`src/rtl/rv_isa_pkg.sv`:
```
// rtl/rv_isa_pkg.sv - RV32I optype indices, opcodes, loader FSM states and instruction packer
package rv_isa_pkg;

  // Bit positions inside the one-hot optype vector, shared with the decoder.
  localparam int OPT_W       = 10;
  localparam int OPT_R       = 0;
  localparam int OPT_I_LOAD  = 1;
  localparam int OPT_I_ARITH = 2;
  localparam int OPT_I_ECALL = 3;
  localparam int OPT_I_JALR  = 4;
  localparam int OPT_S       = 5;
  localparam int OPT_B       = 6;
  localparam int OPT_U_AUIPC = 7;
  localparam int OPT_U_LUI   = 8;
  localparam int OPT_J_JAL   = 9;

  localparam logic [6:0] OP_R       = 7'b0110011;
  localparam logic [6:0] OP_I_LOAD  = 7'b0000011;
  localparam logic [6:0] OP_I_ARITH = 7'b0010011;
  localparam logic [6:0] OP_I_ECALL = 7'b1110011;
  localparam logic [6:0] OP_I_JALR  = 7'b1100111;
  localparam logic [6:0] OP_S       = 7'b0100011;
  localparam logic [6:0] OP_B       = 7'b1100011;
  localparam logic [6:0] OP_U_AUIPC = 7'b0010111;
  localparam logic [6:0] OP_U_LUI   = 7'b0110111;
  localparam logic [6:0] OP_J_JAL   = 7'b1101111;

  typedef enum logic [1:0] {
    ST_IDLE  = 2'd0,
    ST_RUN   = 2'd1,
    ST_DRAIN = 2'd2,
    ST_DONE  = 2'd3
  } state_t;

  // Packs request fields into a 32-bit word; caller guarantees optype is one-hot.
  function automatic logic [31:0] encode_insn(
    input logic [OPT_W-1:0] optype,
    input logic [4:0]       rd,
    input logic [4:0]       rs1,
    input logic [4:0]       rs2,
    input logic [2:0]       funct3,
    input logic [6:0]       funct7,
    input logic [31:0]      imm
  );
    logic [31:0] word;
    word = 32'h0;
    case (1'b1)
      optype[OPT_R]:       word = {funct7, rs2, rs1, funct3, rd, OP_R};
      optype[OPT_I_LOAD]:  word = {imm[11:0], rs1, funct3, rd, OP_I_LOAD};
      optype[OPT_I_ARITH]: begin
        // Shift-immediate forms carry funct7 in the top bits and a 5-bit shamt.
        if ((funct3 == 3'b001) || (funct3 == 3'b101))
          word = {funct7, imm[4:0], rs1, funct3, rd, OP_I_ARITH};
        else
          word = {imm[11:0], rs1, funct3, rd, OP_I_ARITH};
      end
      optype[OPT_I_ECALL]: word = {imm[11:0], rs1, funct3, rd, OP_I_ECALL};
      optype[OPT_I_JALR]:  word = {imm[11:0], rs1, funct3, rd, OP_I_JALR};
      optype[OPT_S]:       word = {imm[11:5], rs2, rs1, funct3, imm[4:0], OP_S};
      optype[OPT_B]:       word = {imm[12], imm[10:5], rs2, rs1, funct3, imm[4:1], imm[11], OP_B};
      optype[OPT_U_AUIPC]: word = {imm[31:12], rd, OP_U_AUIPC};
      optype[OPT_U_LUI]:   word = {imm[31:12], rd, OP_U_LUI};
      optype[OPT_J_JAL]:   word = {imm[20], imm[10:1], imm[11], imm[19:12], rd, OP_J_JAL};
      default:             word = 32'h0;
    endcase
    return word;
  endfunction

endpackage

```
`src/rtl/insn_encoder_loader_if.sv`:
```
// rtl/insn_encoder_loader_if.sv - request handshake and memory write port bundle
interface insn_encoder_loader_if #(
  parameter int ADDR_W = 32
) ();
  import rv_isa_pkg::*;

  logic             req_valid;
  logic             req_ready;
  logic [OPT_W-1:0] req_optype;
  logic [4:0]       req_rd;
  logic [4:0]       req_rs1;
  logic [4:0]       req_rs2;
  logic [2:0]       req_funct3;
  logic [6:0]       req_funct7;
  logic [31:0]      req_imm;
  logic             req_last;

  logic              mem_we;
  logic [ADDR_W-1:0] mem_addr;
  logic [31:0]       mem_wdata;
  logic              mem_ready;

  // Master issues requests and acts as the memory; slave is the loader.
  modport master (
    output req_valid, req_optype, req_rd, req_rs1, req_rs2, req_funct3,
           req_funct7, req_imm, req_last, mem_ready,
    input  req_ready, mem_we, mem_addr, mem_wdata
  );

  modport slave (
    input  req_valid, req_optype, req_rd, req_rs1, req_rs2, req_funct3,
           req_funct7, req_imm, req_last, mem_ready,
    output req_ready, mem_we, mem_addr, mem_wdata
  );

endinterface

```
`src/rtl/insn_fifo.sv`:
```
// rtl/insn_fifo.sv - synchronous FIFO with registered storage and head-of-queue output
module insn_fifo #(
  parameter int DEPTH = 4,
  parameter int WIDTH = 32
) (
  input  logic             clk,
  input  logic             rst_n,
  input  logic             push,
  input  logic [WIDTH-1:0] wdata,
  input  logic             pop,
  output logic             full,
  output logic             empty,
  output logic [WIDTH-1:0] head
);
  localparam int AW = $clog2(DEPTH);

  logic [WIDTH-1:0] mem [DEPTH];
  logic [AW:0]      wr_ptr;
  logic [AW:0]      rd_ptr;
  logic             do_push;
  logic             do_pop;

  // Extra pointer bit distinguishes full from empty when the indices match.
  assign empty   = (wr_ptr == rd_ptr);
  assign full    = (wr_ptr[AW] != rd_ptr[AW]) && (wr_ptr[AW-1:0] == rd_ptr[AW-1:0]);
  assign do_push = push && !full;
  assign do_pop  = pop && !empty;
  assign head    = mem[rd_ptr[AW-1:0]];

  // Pointer update; a push is refused when full even if a pop happens this cycle.
  always_ff @(posedge clk) begin
    if (!rst_n) begin
      wr_ptr <= '0;
      rd_ptr <= '0;
    end else begin
      if (do_push) wr_ptr <= wr_ptr + 1'b1;
      if (do_pop)  rd_ptr <= rd_ptr + 1'b1;
    end
  end

  // Storage write; contents are don't-care until the pointers say otherwise.
  always_ff @(posedge clk) begin
    if (do_push) mem[wr_ptr[AW-1:0]] <= wdata;
  end

endmodule

```
`src/rtl/insn_encoder_loader.sv`:
```
// rtl/insn_encoder_loader.sv - packs RV32I field requests into words and streams them to instruction memory
module insn_encoder_loader
  import rv_isa_pkg::*;
#(
  parameter int                DEPTH     = 4,
  parameter int                ADDR_W    = 32,
  parameter logic [ADDR_W-1:0] BASE_ADDR = ADDR_W'(32'h0100_0000)
) (
  input  logic                        clk,
  input  logic                        rst_n,
  input  logic                        start,
  insn_encoder_loader_if.slave        bus,
  output logic                        busy,
  output logic                        done,
  output logic                        err,
  output logic [15:0]                 count
);

  state_t            state;
  state_t            state_next;
  logic              req_ready_c;
  logic              accept;
  logic              legal;
  logic              push;
  logic              pop;
  logic              fifo_full;
  logic              fifo_empty;
  logic [31:0]       fifo_head;
  logic [31:0]       insn_word;
  logic [ADDR_W-1:0] addr_q;
  logic [15:0]       count_q;
  logic              err_q;

  assign legal     = $onehot(bus.req_optype);
  assign accept    = bus.req_valid && req_ready_c;
  assign push      = accept && legal;
  assign pop       = !fifo_empty && bus.mem_ready;
  assign insn_word = encode_insn(bus.req_optype, bus.req_rd, bus.req_rs1, bus.req_rs2,
                                 bus.req_funct3, bus.req_funct7, bus.req_imm);

  insn_fifo #(
    .DEPTH (DEPTH),
    .WIDTH (32)
  ) u_fifo (
    .clk   (clk),
    .rst_n (rst_n),
    .push  (push),
    .wdata (insn_word),
    .pop   (pop),
    .full  (fifo_full),
    .empty (fifo_empty),
    .head  (fifo_head)
  );

  // Session state register.
  always_ff @(posedge clk) begin
    if (!rst_n) state <= ST_IDLE;
    else        state <= state_next;
  end

  // Next-state and request-side handshake; requests are only taken in RUN.
  always_comb begin
    state_next  = state;
    req_ready_c = 1'b0;
    case (state)
      ST_IDLE:  if (start) state_next = ST_RUN;
      ST_RUN: begin
        req_ready_c = !fifo_full;
        if (bus.req_valid && !fifo_full && bus.req_last) state_next = ST_DRAIN;
      end
      // A write retires in the same cycle it pops, so empty means nothing is outstanding.
      ST_DRAIN: if (fifo_empty) state_next = ST_DONE;
      ST_DONE:  state_next = ST_IDLE;
      default:  state_next = ST_IDLE;
    endcase
  end

  // Write address, word counter and sticky illegal-optype flag.
  always_ff @(posedge clk) begin
    if (!rst_n) begin
      addr_q  <= BASE_ADDR;
      count_q <= 16'd0;
      err_q   <= 1'b0;
    end else if ((state == ST_IDLE) && start) begin
      addr_q  <= BASE_ADDR;
      count_q <= 16'd0;
      err_q   <= 1'b0;
    end else begin
      if (pop) begin
        addr_q  <= addr_q + ADDR_W'(4);
        count_q <= count_q + 16'd1;
      end
      if (accept && !legal) err_q <= 1'b1;
    end
  end

  assign bus.req_ready = req_ready_c;
  assign bus.mem_we    = !fifo_empty;
  assign bus.mem_addr  = addr_q;
  assign bus.mem_wdata = fifo_empty ? 32'h0 : fifo_head;
  assign busy          = (state != ST_IDLE);
  assign done          = (state == ST_DONE);
  assign err           = err_q;
  assign count         = count_q;

endmodule

```
`src/flat_wrapper.sv`:
```
// flat-port wrapper written by rule: the top's interface ports become plain ports
module insn_encoder_loader_flat import rv_isa_pkg::*;
#(
  parameter int                DEPTH     = 4,
  parameter int                ADDR_W    = 32,
  parameter logic [ADDR_W-1:0] BASE_ADDR = ADDR_W'(32'h0100_0000)
)
  (clk, rst_n, start, busy, done, err, count, bus_req_valid, bus_req_optype, bus_req_rd, bus_req_rs1, bus_req_rs2, bus_req_funct3, bus_req_funct7, bus_req_imm, bus_req_last, bus_mem_ready, bus_req_ready, bus_mem_we, bus_mem_addr, bus_mem_wdata);
  insn_encoder_loader_if #(.ADDR_W(ADDR_W)) bus_i ();
  input  logic clk;
  input  logic rst_n;
  input  logic start;
  output logic busy;
  output logic done;
  output logic err;
  output logic [15:0] count;
  input wire logic [$bits(bus_i.req_valid)-1:0] bus_req_valid;
  input wire logic [$bits(bus_i.req_optype)-1:0] bus_req_optype;
  input wire logic [$bits(bus_i.req_rd)-1:0] bus_req_rd;
  input wire logic [$bits(bus_i.req_rs1)-1:0] bus_req_rs1;
  input wire logic [$bits(bus_i.req_rs2)-1:0] bus_req_rs2;
  input wire logic [$bits(bus_i.req_funct3)-1:0] bus_req_funct3;
  input wire logic [$bits(bus_i.req_funct7)-1:0] bus_req_funct7;
  input wire logic [$bits(bus_i.req_imm)-1:0] bus_req_imm;
  input wire logic [$bits(bus_i.req_last)-1:0] bus_req_last;
  input wire logic [$bits(bus_i.mem_ready)-1:0] bus_mem_ready;
  output wire logic [$bits(bus_i.req_ready)-1:0] bus_req_ready;
  output wire logic [$bits(bus_i.mem_we)-1:0] bus_mem_we;
  output wire logic [$bits(bus_i.mem_addr)-1:0] bus_mem_addr;
  output wire logic [$bits(bus_i.mem_wdata)-1:0] bus_mem_wdata;
  assign bus_i.req_valid = bus_req_valid;
  assign bus_i.req_optype = bus_req_optype;
  assign bus_i.req_rd = bus_req_rd;
  assign bus_i.req_rs1 = bus_req_rs1;
  assign bus_i.req_rs2 = bus_req_rs2;
  assign bus_i.req_funct3 = bus_req_funct3;
  assign bus_i.req_funct7 = bus_req_funct7;
  assign bus_i.req_imm = bus_req_imm;
  assign bus_i.req_last = bus_req_last;
  assign bus_i.mem_ready = bus_mem_ready;
  assign bus_req_ready = bus_i.req_ready;
  assign bus_mem_we = bus_i.mem_we;
  assign bus_mem_addr = bus_i.mem_addr;
  assign bus_mem_wdata = bus_i.mem_wdata;
  insn_encoder_loader #(.DEPTH(DEPTH), .ADDR_W(ADDR_W), .BASE_ADDR(BASE_ADDR)) u_core (.clk(clk), .rst_n(rst_n), .start(start), .bus(bus_i), .busy(busy), .done(done), .err(err), .count(count));
endmodule
```
`config.mk`:
```
export PLATFORM = asap7
export DESIGN_NAME = insn_encoder_loader_flat
export DESIGN_NICKNAME = d
export VERILOG_FILES = /design/src/rtl/rv_isa_pkg.sv /design/src/rtl/insn_encoder_loader_if.sv /design/src/rtl/insn_fifo.sv /design/src/rtl/insn_encoder_loader.sv /design/src/flat_wrapper.sv
export SDC_FILE = /design/constraint.sdc
export NUM_CORES = 1
export LEC_CHECK = 0
export BUFFER_PORTS_ARGS = -buffer_cell BUFx2_ASAP7_75t_R
export CAP_MARGIN = 20
export CORE_MARGIN = 1.2
export CORE_UTILIZATION = 45
export CORNER = BC
export CTS_CLUSTER_DIAMETER = 50
export DETAILED_ROUTE_END_ITERATION = 6
export GPL_ROUTABILITY_DRIVEN = 0
export HOLD_SLACK_MARGIN = 5.0
export PLACE_DENSITY = 0.69
export RECOVER_POWER = 25
export SLEW_MARGIN = 20
export SYNTH_ARGS = -nofsm -noshare
export SYNTH_HDL_FRONTEND = slang
export SYNTH_SLANG_ARGS = --single-unit
```
`constraint.sdc`:
```
# times in ps, capacitances in fF
create_clock -name clk -period 280 [get_ports clk]
set_clock_uncertainty 20 [all_clocks]
set_input_delay 28 -clock clk [delete_from_list [all_inputs] [get_ports clk]]
set_output_delay 28 -clock clk [all_outputs]
set_load 2 [all_outputs]
```
# == Word-level counts from Yosys, hierarchy flattened ==
# Memory sizes are Yosys's and may differ from the RTL's. A register that Yosys moved wholly into a read port is not among the register bits.
# Index checks and enable logic that the tools add are counted.
# totals
n_memories,1
register_bits,57
ram_bits,128
word_cells,72
# op_classes
bitwise_logic,1
n_eq_ne,12
addsub,13
n_mux,21
n_reduce_logical,18
# mem_list
name,words,width,rd,rd_ports_with_merged_regs,write_ports,line_no,source
u_core.u_fifo.mem,4,32,1,1,1,insn_fifo.sv:17,logic [WIDTH-1:0] mem [DEPTH];
# ops
cell,n
2-to-1 mux 32 bit,12
"adder 32 x 3 -> 32 bit, second input constant",1
"adder 16 x 1 -> 16 bit, second input constant",1
adder 4 bit,4
adder 1 x 1 -> 2 bit,5
logical AND 1 bit,10
2-to-1 mux 2 bit,5
case mux 2 bit (4 select lines),1
"adder 3 x 1 -> 3 bit, second input constant",2
"equality test 2 bit, second input constant",2
"equality test 4 x 1 -> 1 bit, second input constant",1
"inequality test 2 x 1 -> 1 bit, second input constant",2
"equality test 3 x 1 -> 1 bit, second input constant",1
equality test 3 bit,1
"equality test 3 bit, second input constant",1
logical NOT 1 bit,3
2-to-1 mux 1 bit,3
AND reduction 3 bit,1
"equality test 2 x 1 -> 1 bit, second input constant",1
equality test 2 bit,1
logical NOT 2 bit,1
"inequality test 2 bit, second input constant",1
nonzero test 2 bit,1
OR reduction 2 bit,1
other kinds (3),3

# == Depth between registers and ports, before layout ==
# Gate-level depths: netlist of run 1.
# logic_depth
ltp_word,10
mapped_depth,9
ltp_nobuf,6

# == By module ==
# From an unflattened synthesis of run 1, not the netlist that was laid out.
# hier_totals
hier_cells,1206
area_unflattened_um2,145.508
# modules_own_cells
mod,cells_per_inst,seq_area_each_um2,n_inst,area_per_inst_um2
insn_fifo,754,39.658,1,94.420
insn_encoder_loader,452,14.288,1,51.088

# == Worst setup path after synthesis of run 1 ==
# OpenSTA, ideal clock, no wires.
# synth_path
path_kind,flip-flop to flip-flop
from,reg u_core.addr_q[10] (netlist: u_core.bus.mem_addr[10])
to,reg u_core.addr_q[27] (netlist: u_core.bus.mem_addr[27])
arrival_time_ps,228.5
setup_time_ps,15.0
setup_slack_ps,16.4
path_stages_with_launch,8
period_less_slack_ps,263.6
path_buffers,1
required_ps,245.0
cell_sequence,DFFHQNx1 > OR3x1 > OR5x1 > OR5x1 > BUFx3 > OR5x1 > XNOR2x2 > AND2x2
# synth_between
elab_chain_cells,1
# synth_lines
element,line_no,source
"start, declared",insn_encoder_loader.sv:30,logic [ADDR_W-1:0] addr_q;
"start signal, assigned",insn_encoder_loader.sv:90,addr_q <= addr_q + ADDR_W'(4);
adder 32 x 3 -> 32 bit,insn_encoder_loader.sv:90,
# Every way passes these cells.
# A chain may end at the register's enable or synchronous reset.

==> results of run 1 <==
[cell families after synthesis]
family	share of synthesized area
compound gates	0.244
xor+xnor	0.0377
buf+inv	0.0921
flops	0.386
other cells	0.000320
simple gates	0.240
[how the worst max path moves through the flow]
stage	cells after the start	startpoint	endpoint	slack [ps]
floorplan	7	u_core.bus.mem_addr[10]$_SDFFE_PP0P_	u_core.bus.mem_addr[27]$_SDFFE_PP0P_	16
detailed placement	8	bus_req_optype[8]	u_core.u_fifo.mem[1][28]$_DFFE_PP_	10
global route	4	register	bus_mem_wdata[0]	-7
CTS	6	u_core.u_fifo.rd_ptr[2]$_SDFFE_PN0P_	bus_mem_wdata[20]	0.2
finish	4	register	bus_mem_wdata[0]	-0.6
global placement	8	bus_req_optype[8]	u_core.u_fifo.mem[1][27]$_DFFE_PP_	12
[layer usage]
metal	GRT usage	part of all wire	vias up
M7	0	0	-
M6	0	0	2
M5	0.0362	0.054	2
M4	0.0232	0.089	134
M3	0.188	0.48	658
M2	0.218	0.38	5849
M1	-	-	4284
[stage by stage]
step	total power [µW]	cell area, µm²	setup TNS [ps]	hold slack, ps
2_1_floorplan	1380	137	0	13.1
3_3_place_gp	1430	150	0	14.2
3_5_place_dp	1440	150	0	14.2
4_1_cts	2360	170	0	5.03
5_1_grt	2410	172	-43.6	5.06
6_report	2360	172	-1.08	6.78
[cell usage in the layout, fill, tap and decap left out, types with 26 or more instances in the layout]
cell / count
OR3x1: 57
BUFx3: 59
BUFx2: 302
DFFHQNx1: 179
OA211x2: 67
INVx1: 123
OA21x2: 159
AND3x1: 39
NAND2x1: 177
AND2x2: 26
[state kept, by name, indices dropped and copies added, names as in the netlist, named ones only]
register	cells
u_core.bus.mem_addr	30
u_core.err	1
u_core.u_fifo.mem	124
u_core.u_fifo.rd_ptr	3
u_core.count	16
u_core.u_fifo.wr_ptr	3
u_core.state	2
[area by class of cell]
cell class,count,area share
clock buffers,17,0.0195
clock inverters,15,0.0245
multi-input cells,698,0.416
repair buffers,380,0.180
inverters,125,0.0320
flip-flops and latches,181,0.306
tie cells,2,0.000507
well taps,126,0.0213
[worst max-delay path, stage by stage, from the launching register on]
cell,delay (ps)
DFFHQNx3,57
BUFx24,26
OA211x2,36
OA21x2,18
BUFx3,14
[report_power, final]
group	switching, µW	internal [µW]
registers	39.3	1050
clock network	498	406
logic	136	227
total	673	1690
[timing repair]
action                                  CTS  global route
endpoints found under the setup margin   32            44
hold buffers                            162             0
resized for setup                         4            49
endpoints found under the hold margin   126             0
pin swaps                                 0            24
setup buffers                             6             3
gates cloned                              1             5
==> impl_metrics.tcl, run 1 <==
set metrics [dict create \
    run_status "complete, but fails checks" \
    failed_checks "negative setup slack" \
    finalSetupViolations 2 \
    placedCellCount 1335 \
    rows 63 \
    finalCritPeriodShare 1.00 \
    p_leak_uw 0.127 \
    clock.fmax_mhz 3560 \
    cts_tree "done" \
    worst_ep_arrival_time_ps 233 \
    criticalPathCategory "register to output pin" \
    grt_pass1_vias 9874 \
    wl_m2_mm 1.23 \
    place_hpwl_mm 2.06 \
    worst_r2r_endpoint "u_core.u_fifo.mem[1][27]$_DFFE_PP_" \
    synth_top_cells_by_count "185 x NAND2x1, 181 x DFFHQNx1, 159 x OA21x2" \
    cts_sinks 181 \
    setup_slack_ps -0.552 \
    timing.slew.headroom 0.580 \
    grt_usage 0.0953 \
    ys_top_cells_by_area "DFFHQNx1 39%, OA21x2 12%, NAND2x1 12%" \
    clk_pin_slew_worst_paths_ps 17 \
    coreArea_um2 295 \
    ctsRootBufferMaster "BUFx4" \
    drive_gt1_frac 0.515 \
    r2r_start "u_core.u_fifo.rd_ptr[0]$_SDFFE_PN0P_" \
    antenna_cells 0 \
    cp.required_ps 232 \
    die_area_um2 393 \
    synth-async-reset-ratio 0 \
    clk_latency_ps 64 \
    route.detailed.drc 0 \
    dp_slack_ps 10.1 \
    max-cap-violations 0 \
    yosys_warnings 1 \
    fp.dieW_um 19.8 \
    start_util 0.463 \
    cellPowerDensity_mw_per_mm2 13700 \
    yosysMostFrequentCell "NAND2x1" \
    r2r_cells 9 \
    hp-class "input pin to register" \
    final_core_util 0.585 \
    synth_seq_area_share 0.386 \
    ir_worst_vdd_v 0.00497 \
    min_path_cells 6 \
    regArea_um2 52.8 \
    m4_length_um 288 \
    yosysTopAreaCellShare 0.386 \
    vias 10929 \
    vias_per_cell 7.08 \
    synth-main-ff-cell "DFFHQNx1" \
    worst_pin_slew_ps 134 \
    yosys.area.top_type "DFFHQNx1" \
    crit_fanout 31 \
    htreeDepth 4 \
    cts_max_path_buffers 2 \
    synth.avg_cell_area_um2 0.126 \
    ys_types 33 \
    wire_per_inst_um 2.10 \
    wirelength_mm 3.24 \
    nNetsFinal 1478 \
    io_buffers 155 \
    fillCellCount 1565 \
    netlist_area_um2 137 \
    wl_m3_mm 1.55 \
    ant_nets 0 \
    layout_min_cycle_time_ps 281 \
    drt_iter0_markers 296 \
    numCtsBuffers 17 \
    ioPinCount 158 \
    die_y_um 19.8 \
    grt_pass1_wl_mm 4.86 \
    r2r_setup_slack_ps 5 \
    syn-instance-count 1085 \
    grt_max_degree 63 \
    multiInputGateArea_um2 71.8 \
    hold_viol_final 0 \
    ys_ff_latch 181 \
    hp-start "bus_req_imm[15]" \
    rsz0062_at_grt "yes" \
    final_cells 1544 \
    cp-end-kind "output pin" \
    slew_viol_final 0 \
    grt_overflow 0 \
    hold_path_end "u_core.u_fifo.mem[3][15]$_DFFE_PP_" \
    dr.pass1.iters 4 \
    setup.worst_path.start_class "register" \
    area_delta_synth_final_pct 26.2 \
]
(Power assumes the default switching activity.)
==> run 2, diff against run 1 <==
--- a/config.mk
+++ b/config.mk
@@ -10,6 +10,7 @@
 export CORE_MARGIN = 1.2
 export CORE_UTILIZATION = 45
 export CORNER = BC
+export CTS_BUF_LIST = BUFx16f_ASAP7_75t_R
 export CTS_CLUSTER_DIAMETER = 50
 export DETAILED_ROUTE_END_ITERATION = 6
 export GPL_ROUTABILITY_DRIVEN = 0
==> impl_metrics.tcl, run 2 (synthesis gave the netlist of run 1 again) <==
set metrics [dict create \
    final_cell_mix "217 x BUFx2, 181 x NAND2x1, 179 x DFFHQNx1" \
    worst_ep_arrival_time_ps 237 \
    min_path_cells 4 \
    max-cap-violations 0 \
    cellPowerDensity_mw_per_mm2 15800 \
    clk_pin_slew_worst_paths_ps 12 \
    hp-class "input pin to register" \
    p_comb_frac 0.127 \
    drt_iter0_markers 295 \
    ctsRootBufferMaster "BUFx16f" \
    r2r_setup_slack_ps 18 \
    grt_util_m2 0.209 \
    antenna_cells 0 \
    criticalPathCategory "register to output pin" \
    cts_tree "done" \
    vias_per_cell 7.19 \
    area_delta_synth_final_pct 20.1 \
    busiest_layer "M2" \
    r2r_cells 7 \
    finalInstanceArea_um2 164 \
    power_uw 2590 \
    finalSetupViolations 16 \
    clk_latency_ps 50 \
    p_seq_frac 0.424 \
    hold_path_end "u_core.state[0]$_SDFFE_PN0P_" \
    drive_gt1_frac 0.464 \
    grtUsagem4 0.0261 \
    timing.slew.headroom 0.543 \
    worst_pin_slew_ps 146 \
    slew_viol_final 0 \
    grt_overflow 0 \
    numCtsBuffers 17 \
    dr.pass1.iters 4 \
    hold_viol_final 0 \
    ir_worst_vdd_v 0.00850 \
    whs_ps 9.09 \
    power_frac_clock 0.449 \
    worst_r2r_endpoint "u_core.u_fifo.mem[1][26]$_DFFE_PP_" \
    p_int_uw 1880 \
    ant_nets 0 \
    r2r_start "u_core.u_fifo.rd_ptr[1]$_SDFFE_PN0P_" \
    cts_sinks 181 \
    power_switching_uw 705 \
    grt_usage 0.0901 \
    setup_slack_ps -4.95 \
    route.detailed.drc 0 \
    crit_fanout 33 \
    grt_pass1_wl_mm 4.57 \
    largest_reg_flops 124 \
    cp-end-kind "output pin" \
    setup.worst_path.start_class "register" \
    vias 10225 \
    nNetsFinal 1357 \
    io_buffers 155 \
    wirelength_mm 3.00 \
    hp-start "start" \
    die_y_um 19.8 \
    grt_pass1_vias 9209 \
    die_area_um2 393 \
    clock.fmax_mhz 3510 \
    htreeDepth 4 \
    ioPinCount 158 \
    cts_max_path_buffers 2 \
    wire_per_inst_um 2.11 \
    coreArea_um2 295 \
    final_common_cell "BUFx2" \
    p_leak_uw 0.119 \
    place_hpwl_mm 2.06 \
    start_util 0.463 \
    failed_checks "negative setup slack" \
    finalCritPeriodShare 1.02 \
    run_status "complete, but fails checks" \
    grt_max_degree 125 \
    grtUsagem3 0.173 \
    fp.dieW_um 19.8 \
    dpl_cell_area_um2 150 \
    p_sw_frac 0.273 \
    layout_min_cycle_time_ps 285 \
    cp.required_ps 232 \
    rows 63 \
]
## run 2: changes by cell type in the layout (fill, tap and decap cells not counted), sizes merged
cell  change
BUF     -121
## run 2: layout make-up
type | instances | area (µm²)
timing repair buffer | 259 | 20.9
tap | 126 | 3.67
clock inverter | 15 | 4.23
inverter | 125 | 5.47
multi-input combinational | 698 | 71.4
sequential | 181 | 52.8
clock buffer | 17 | 5.45
tie | 2 | 0.0875
fill | 1569 | 131
## run 2: worst max path at each step
| stage | startpoint | to | slack [ps] |
|---|---|---|---|
| after detailed placement | bus_req_optype[8] | u_core.u_fifo.mem[1][28]$_DFFE_PP_ | 10 |
| final | u_core.u_fifo.rd_ptr[1]$_SDFFE_PN0P_ | bus_mem_wdata[0] | -5 |
| after global placement | bus_req_optype[8] | u_core.u_fifo.mem[1][27]$_DFFE_PP_ | 12 |
| after floorplan | u_core.bus.mem_addr[10]$_SDFFE_PP0P_ | u_core.bus.mem_addr[27]$_SDFFE_PP0P_ | 16 |
| after CTS | u_core.u_fifo.rd_ptr[0]$_SDFFE_PN0P_ | bus_mem_wdata[20] | 2 |
| after global routing | u_core.u_fifo.rd_ptr[1]$_SDFFE_PN0P_ | bus_mem_wdata[0] | -11 |
## run 2: per-stage QoR
step | setup WS, ps | util | std cells | TNS, ps
after floorplan | 16.4 | - | 1086 | 0
after global placement | 11.9 | 0.507 | 1335 | 0
after detailed placement | 10.1 | 0.507 | 1335 | 0
after CTS | 1.58 | 0.553 | 1417 | 0
after global routing | -11.3 | 0.556 | 1423 | -199
final | -4.95 | 0.556 | 1423 | -54.4
## run 2: what timing repair did
action	CTS	global route
hold endpoints to repair	93	0
setup buffers	0	4
hold buffers	50	0
gates resized for setup	0	5
endpoints found under the setup margin	0	32
## run 2: routing by layer
metal  vias to the layer above  wire (µm)  share of wire
M2                        5518       1180           0.39
M1                        4042          -              -
M3                         530       1390           0.46
M4                         135        257          0.086
M6                           0          0              0
M5                           0        168          0.056
M7                           -          0              0
## run 2: power groups by stage
stage	Sequential, µW	Clock [µW]	Combinational, µW
after global placement	1130	0	305
after detailed placement	1130	0	307
after global routing	1100	1200	342
after floorplan	1130	0	256
after CTS	1100	1170	326
final	1100	1160	328
## run 2: worst max-delay path, cell delays in order, from the launching register on
cell,delay [ps]
DFFHQNx1,50
XNOR2x2,29
AND3x1,21
INVx1,9
BUFx6f,18
OA21x2,26
BUFx2,16
==> run 3, diff against run 2 <==
--- a/config.mk
+++ b/config.mk
@@ -17,6 +17,7 @@
 export HOLD_SLACK_MARGIN = 5.0
 export PLACE_DENSITY = 0.69
 export RECOVER_POWER = 25
+export SKIP_CTS_REPAIR_TIMING = 1
 export SLEW_MARGIN = 20
 export SYNTH_ARGS = -nofsm -noshare
 export SYNTH_HDL_FRONTEND = slang
==> constraint.sdc (replaced) <==
# times in ps, capacitances in fF
create_clock -name clk -period 280 [get_ports clk]
set_clock_uncertainty 20 [all_clocks]
set_input_delay 84 -clock clk [delete_from_list [all_inputs] [get_ports clk]]
set_output_delay 84 -clock clk [all_outputs]
set_load 2 [all_outputs]
==> impl_metrics.tcl, run 3 (synthesis gave the netlist of run 1 again) <==
set metrics [dict create \
    run_status "complete, but fails checks" \
    failed_checks "negative setup slack" \
    cts_sinks 181 \
    max_stage_delay_ps 50 \
    cts_tree "done" \
    grt_pass1_vias 9333 \
    cpMostUsedCell "BUFx3" \
    dr.pass1.iters 4 \
    crit_fanout 19 \
    grt_overflow 0 \
    ir_worst_vdd_v 0.00897 \
    fp.dieW_um 19.8 \
    grt_usage 0.0921 \
    vias_per_cell 7.05 \
    numCtsBuffers 17 \
    final_cells 1438 \
    drive_gt1_frac 0.472 \
    final_common_cell "NAND2x1" \
    cp_cell_sequence "BUFx3 -> BUFx6f -> NAND2x1 -> OA211x2 -> OA21x2 -> BUFx3" \
    rows 63 \
    route.detailed.drc 0 \
    worst_ep_arrival_time_ps 210 \
    die_area_um2 393 \
    timing.slew.headroom 0.686 \
    multiInputGateArea_um2 71.5 \
    regArea_um2 52.8 \
    setup.worst_path.start_class "register" \
    slew_viol_final 0 \
    coreArea_um2 295 \
    die_y_um 19.8 \
    p_sw_frac 0.259 \
    largest_reg_flops 124 \
    final_cell_mix "182 x NAND2x1, 180 x DFFHQNx1, 159 x OA21x2" \
    p_comb_frac 0.127 \
    p_leak_uw 0.128 \
    rsz0062_at_grt "yes" \
    p_int_uw 1900 \
    wirelength_mm 3.05 \
    clk_latency_ps 52 \
    finalInstanceArea_um2 167 \
    dpl_cell_area_um2 156 \
    finalSetupViolations 34 \
    r2r_cells 10 \
    power_uw 2560 \
    layout_min_cycle_time_ps 314 \
    worst_r2r_endpoint "u_core.u_fifo.mem[3][18]$_DFFE_PP_" \
    vias 10136 \
    start_util 0.463 \
    m4_length_um 257 \
    area_delta_synth_final_pct 22.2 \
    setup_slack_ps -34.2 \
    p_seq_frac 0.428 \
    drt_iter0_markers 214 \
    placedCellCount 1394 \
    min_path_cells 1 \
    worst_pin_slew_ps 100 \
    whs_ps 15.6 \
    finalSetupTns_ps -1058 \
    nNetsFinal 1373 \
    fillCellCount 1517 \
    hp-start "u_core.u_fifo.mem[1][1]$_DFFE_PP_" \
    max-cap-violations 0 \
    cellPowerDensity_mw_per_mm2 15300 \
    cp.required_ps 176 \
    place_hpwl_mm 2.23 \
    criticalPathCategory "register to output pin" \
    grt_pass1_wl_mm 4.66 \
    ant_nets 0 \
    slowest_stage "DFFHQNx3" \
    htreeDepth 4 \
    finalCritPeriodShare 1.12 \
    clock.fmax_mhz 3180 \
    wl_m3_mm 1.43 \
    hold_path_end "u_core.u_fifo.mem[1][1]$_DFFE_PP_" \
    clk_pin_slew_worst_paths_ps 11 \
    io_buffers 155 \
    grt_max_degree 36 \
    wl_m2_mm 1.24 \
    r2r_start "u_core.u_fifo.wr_ptr[1]$_SDFFE_PN0P_" \
    antenna_cells 0 \
    r2r_setup_slack_ps 4 \
    hp-class "register to register" \
    cts_max_path_buffers 2 \
    wire_per_inst_um 2.12 \
    power_frac_clock 0.445 \
    ioPinCount 158 \
    hold_viol_final 0 \
    critPathTopFamily "buffers and inverters" \
    cp.buffers_inverters 3 \
    ctsRootBufferMaster "BUFx16f" \
    cp-end-kind "output pin" \
    power_switching_uw 665 \
]
## run 3: changes by cell type in the layout (fill, tap and decap cells not counted), sizes merged
| cell | delta |
|---|---|
| INV | +2 |
| BUF | +17 |
| CKINVDC | -4 |
## run 3: area by class of cell
cell class                      count  area share
Inverter                          125      0.0332
Tap cell                          126      0.0220
Clock buffer                       18      0.0346
Multi-Input combinational cell    698       0.428
Tie cell                            2    0.000524
Sequential cell                   181       0.316
Clock inverter                     13      0.0172
Timing Repair Buffer              275       0.148
## run 3: worst max-delay path by stage
stage                                         start                                  to  slack [ps]  depth (start not counted)
2_1_floorplan                     bus_req_optype[0]  u_core.u_fifo.mem[2][21]$_DFFE_PP_         -21                          9
3_3_place_gp                      bus_req_optype[9]   u_core.u_fifo.mem[0][4]$_DFFE_PP_         -41                          8
3_5_place_dp                      bus_req_optype[9]   u_core.u_fifo.mem[0][5]$_DFFE_PP_         -42                          8
4_1_cts        u_core.u_fifo.wr_ptr[0]$_SDFFE_PN0P_                    bus_mem_wdata[1]         -54                          6
5_1_grt        u_core.u_fifo.rd_ptr[2]$_SDFFE_PN0P_                    bus_mem_wdata[6]         -39                          6
6_report                                   register                    bus_mem_wdata[1]         -34                          6
## run 3: metal layers
metal	up-vias	share of wire	GRT usage
M7	-	0	0
M6	0	0	0
M5	0	0.039	0.0249
M4	107	0.084	0.0230
M3	526	0.47	0.180
M2	5430	0.41	0.221
M1	4073	-	-
## run 3: per-stage QoR
stage	setup slack (ps)	util
floorplan	-21.4	-
global placement	-41.3	0.528
detailed placement	-42.5	0.528
CTS	-53.6	0.558
global route	-39.1	0.566
finish	-34.2	0.566
## run 3: power groups by stage
stage / clock [µW] / sequential, µW / combinational [µW]
after floorplan: 0 / 1130 / 263
after global placement: 0 / 1130 / 320
after detailed placement: 0 / 1130 / 322
after CTS: 1140 / 1100 / 323
after global routing: 1170 / 1100 / 341
final: 1140 / 1100 / 326
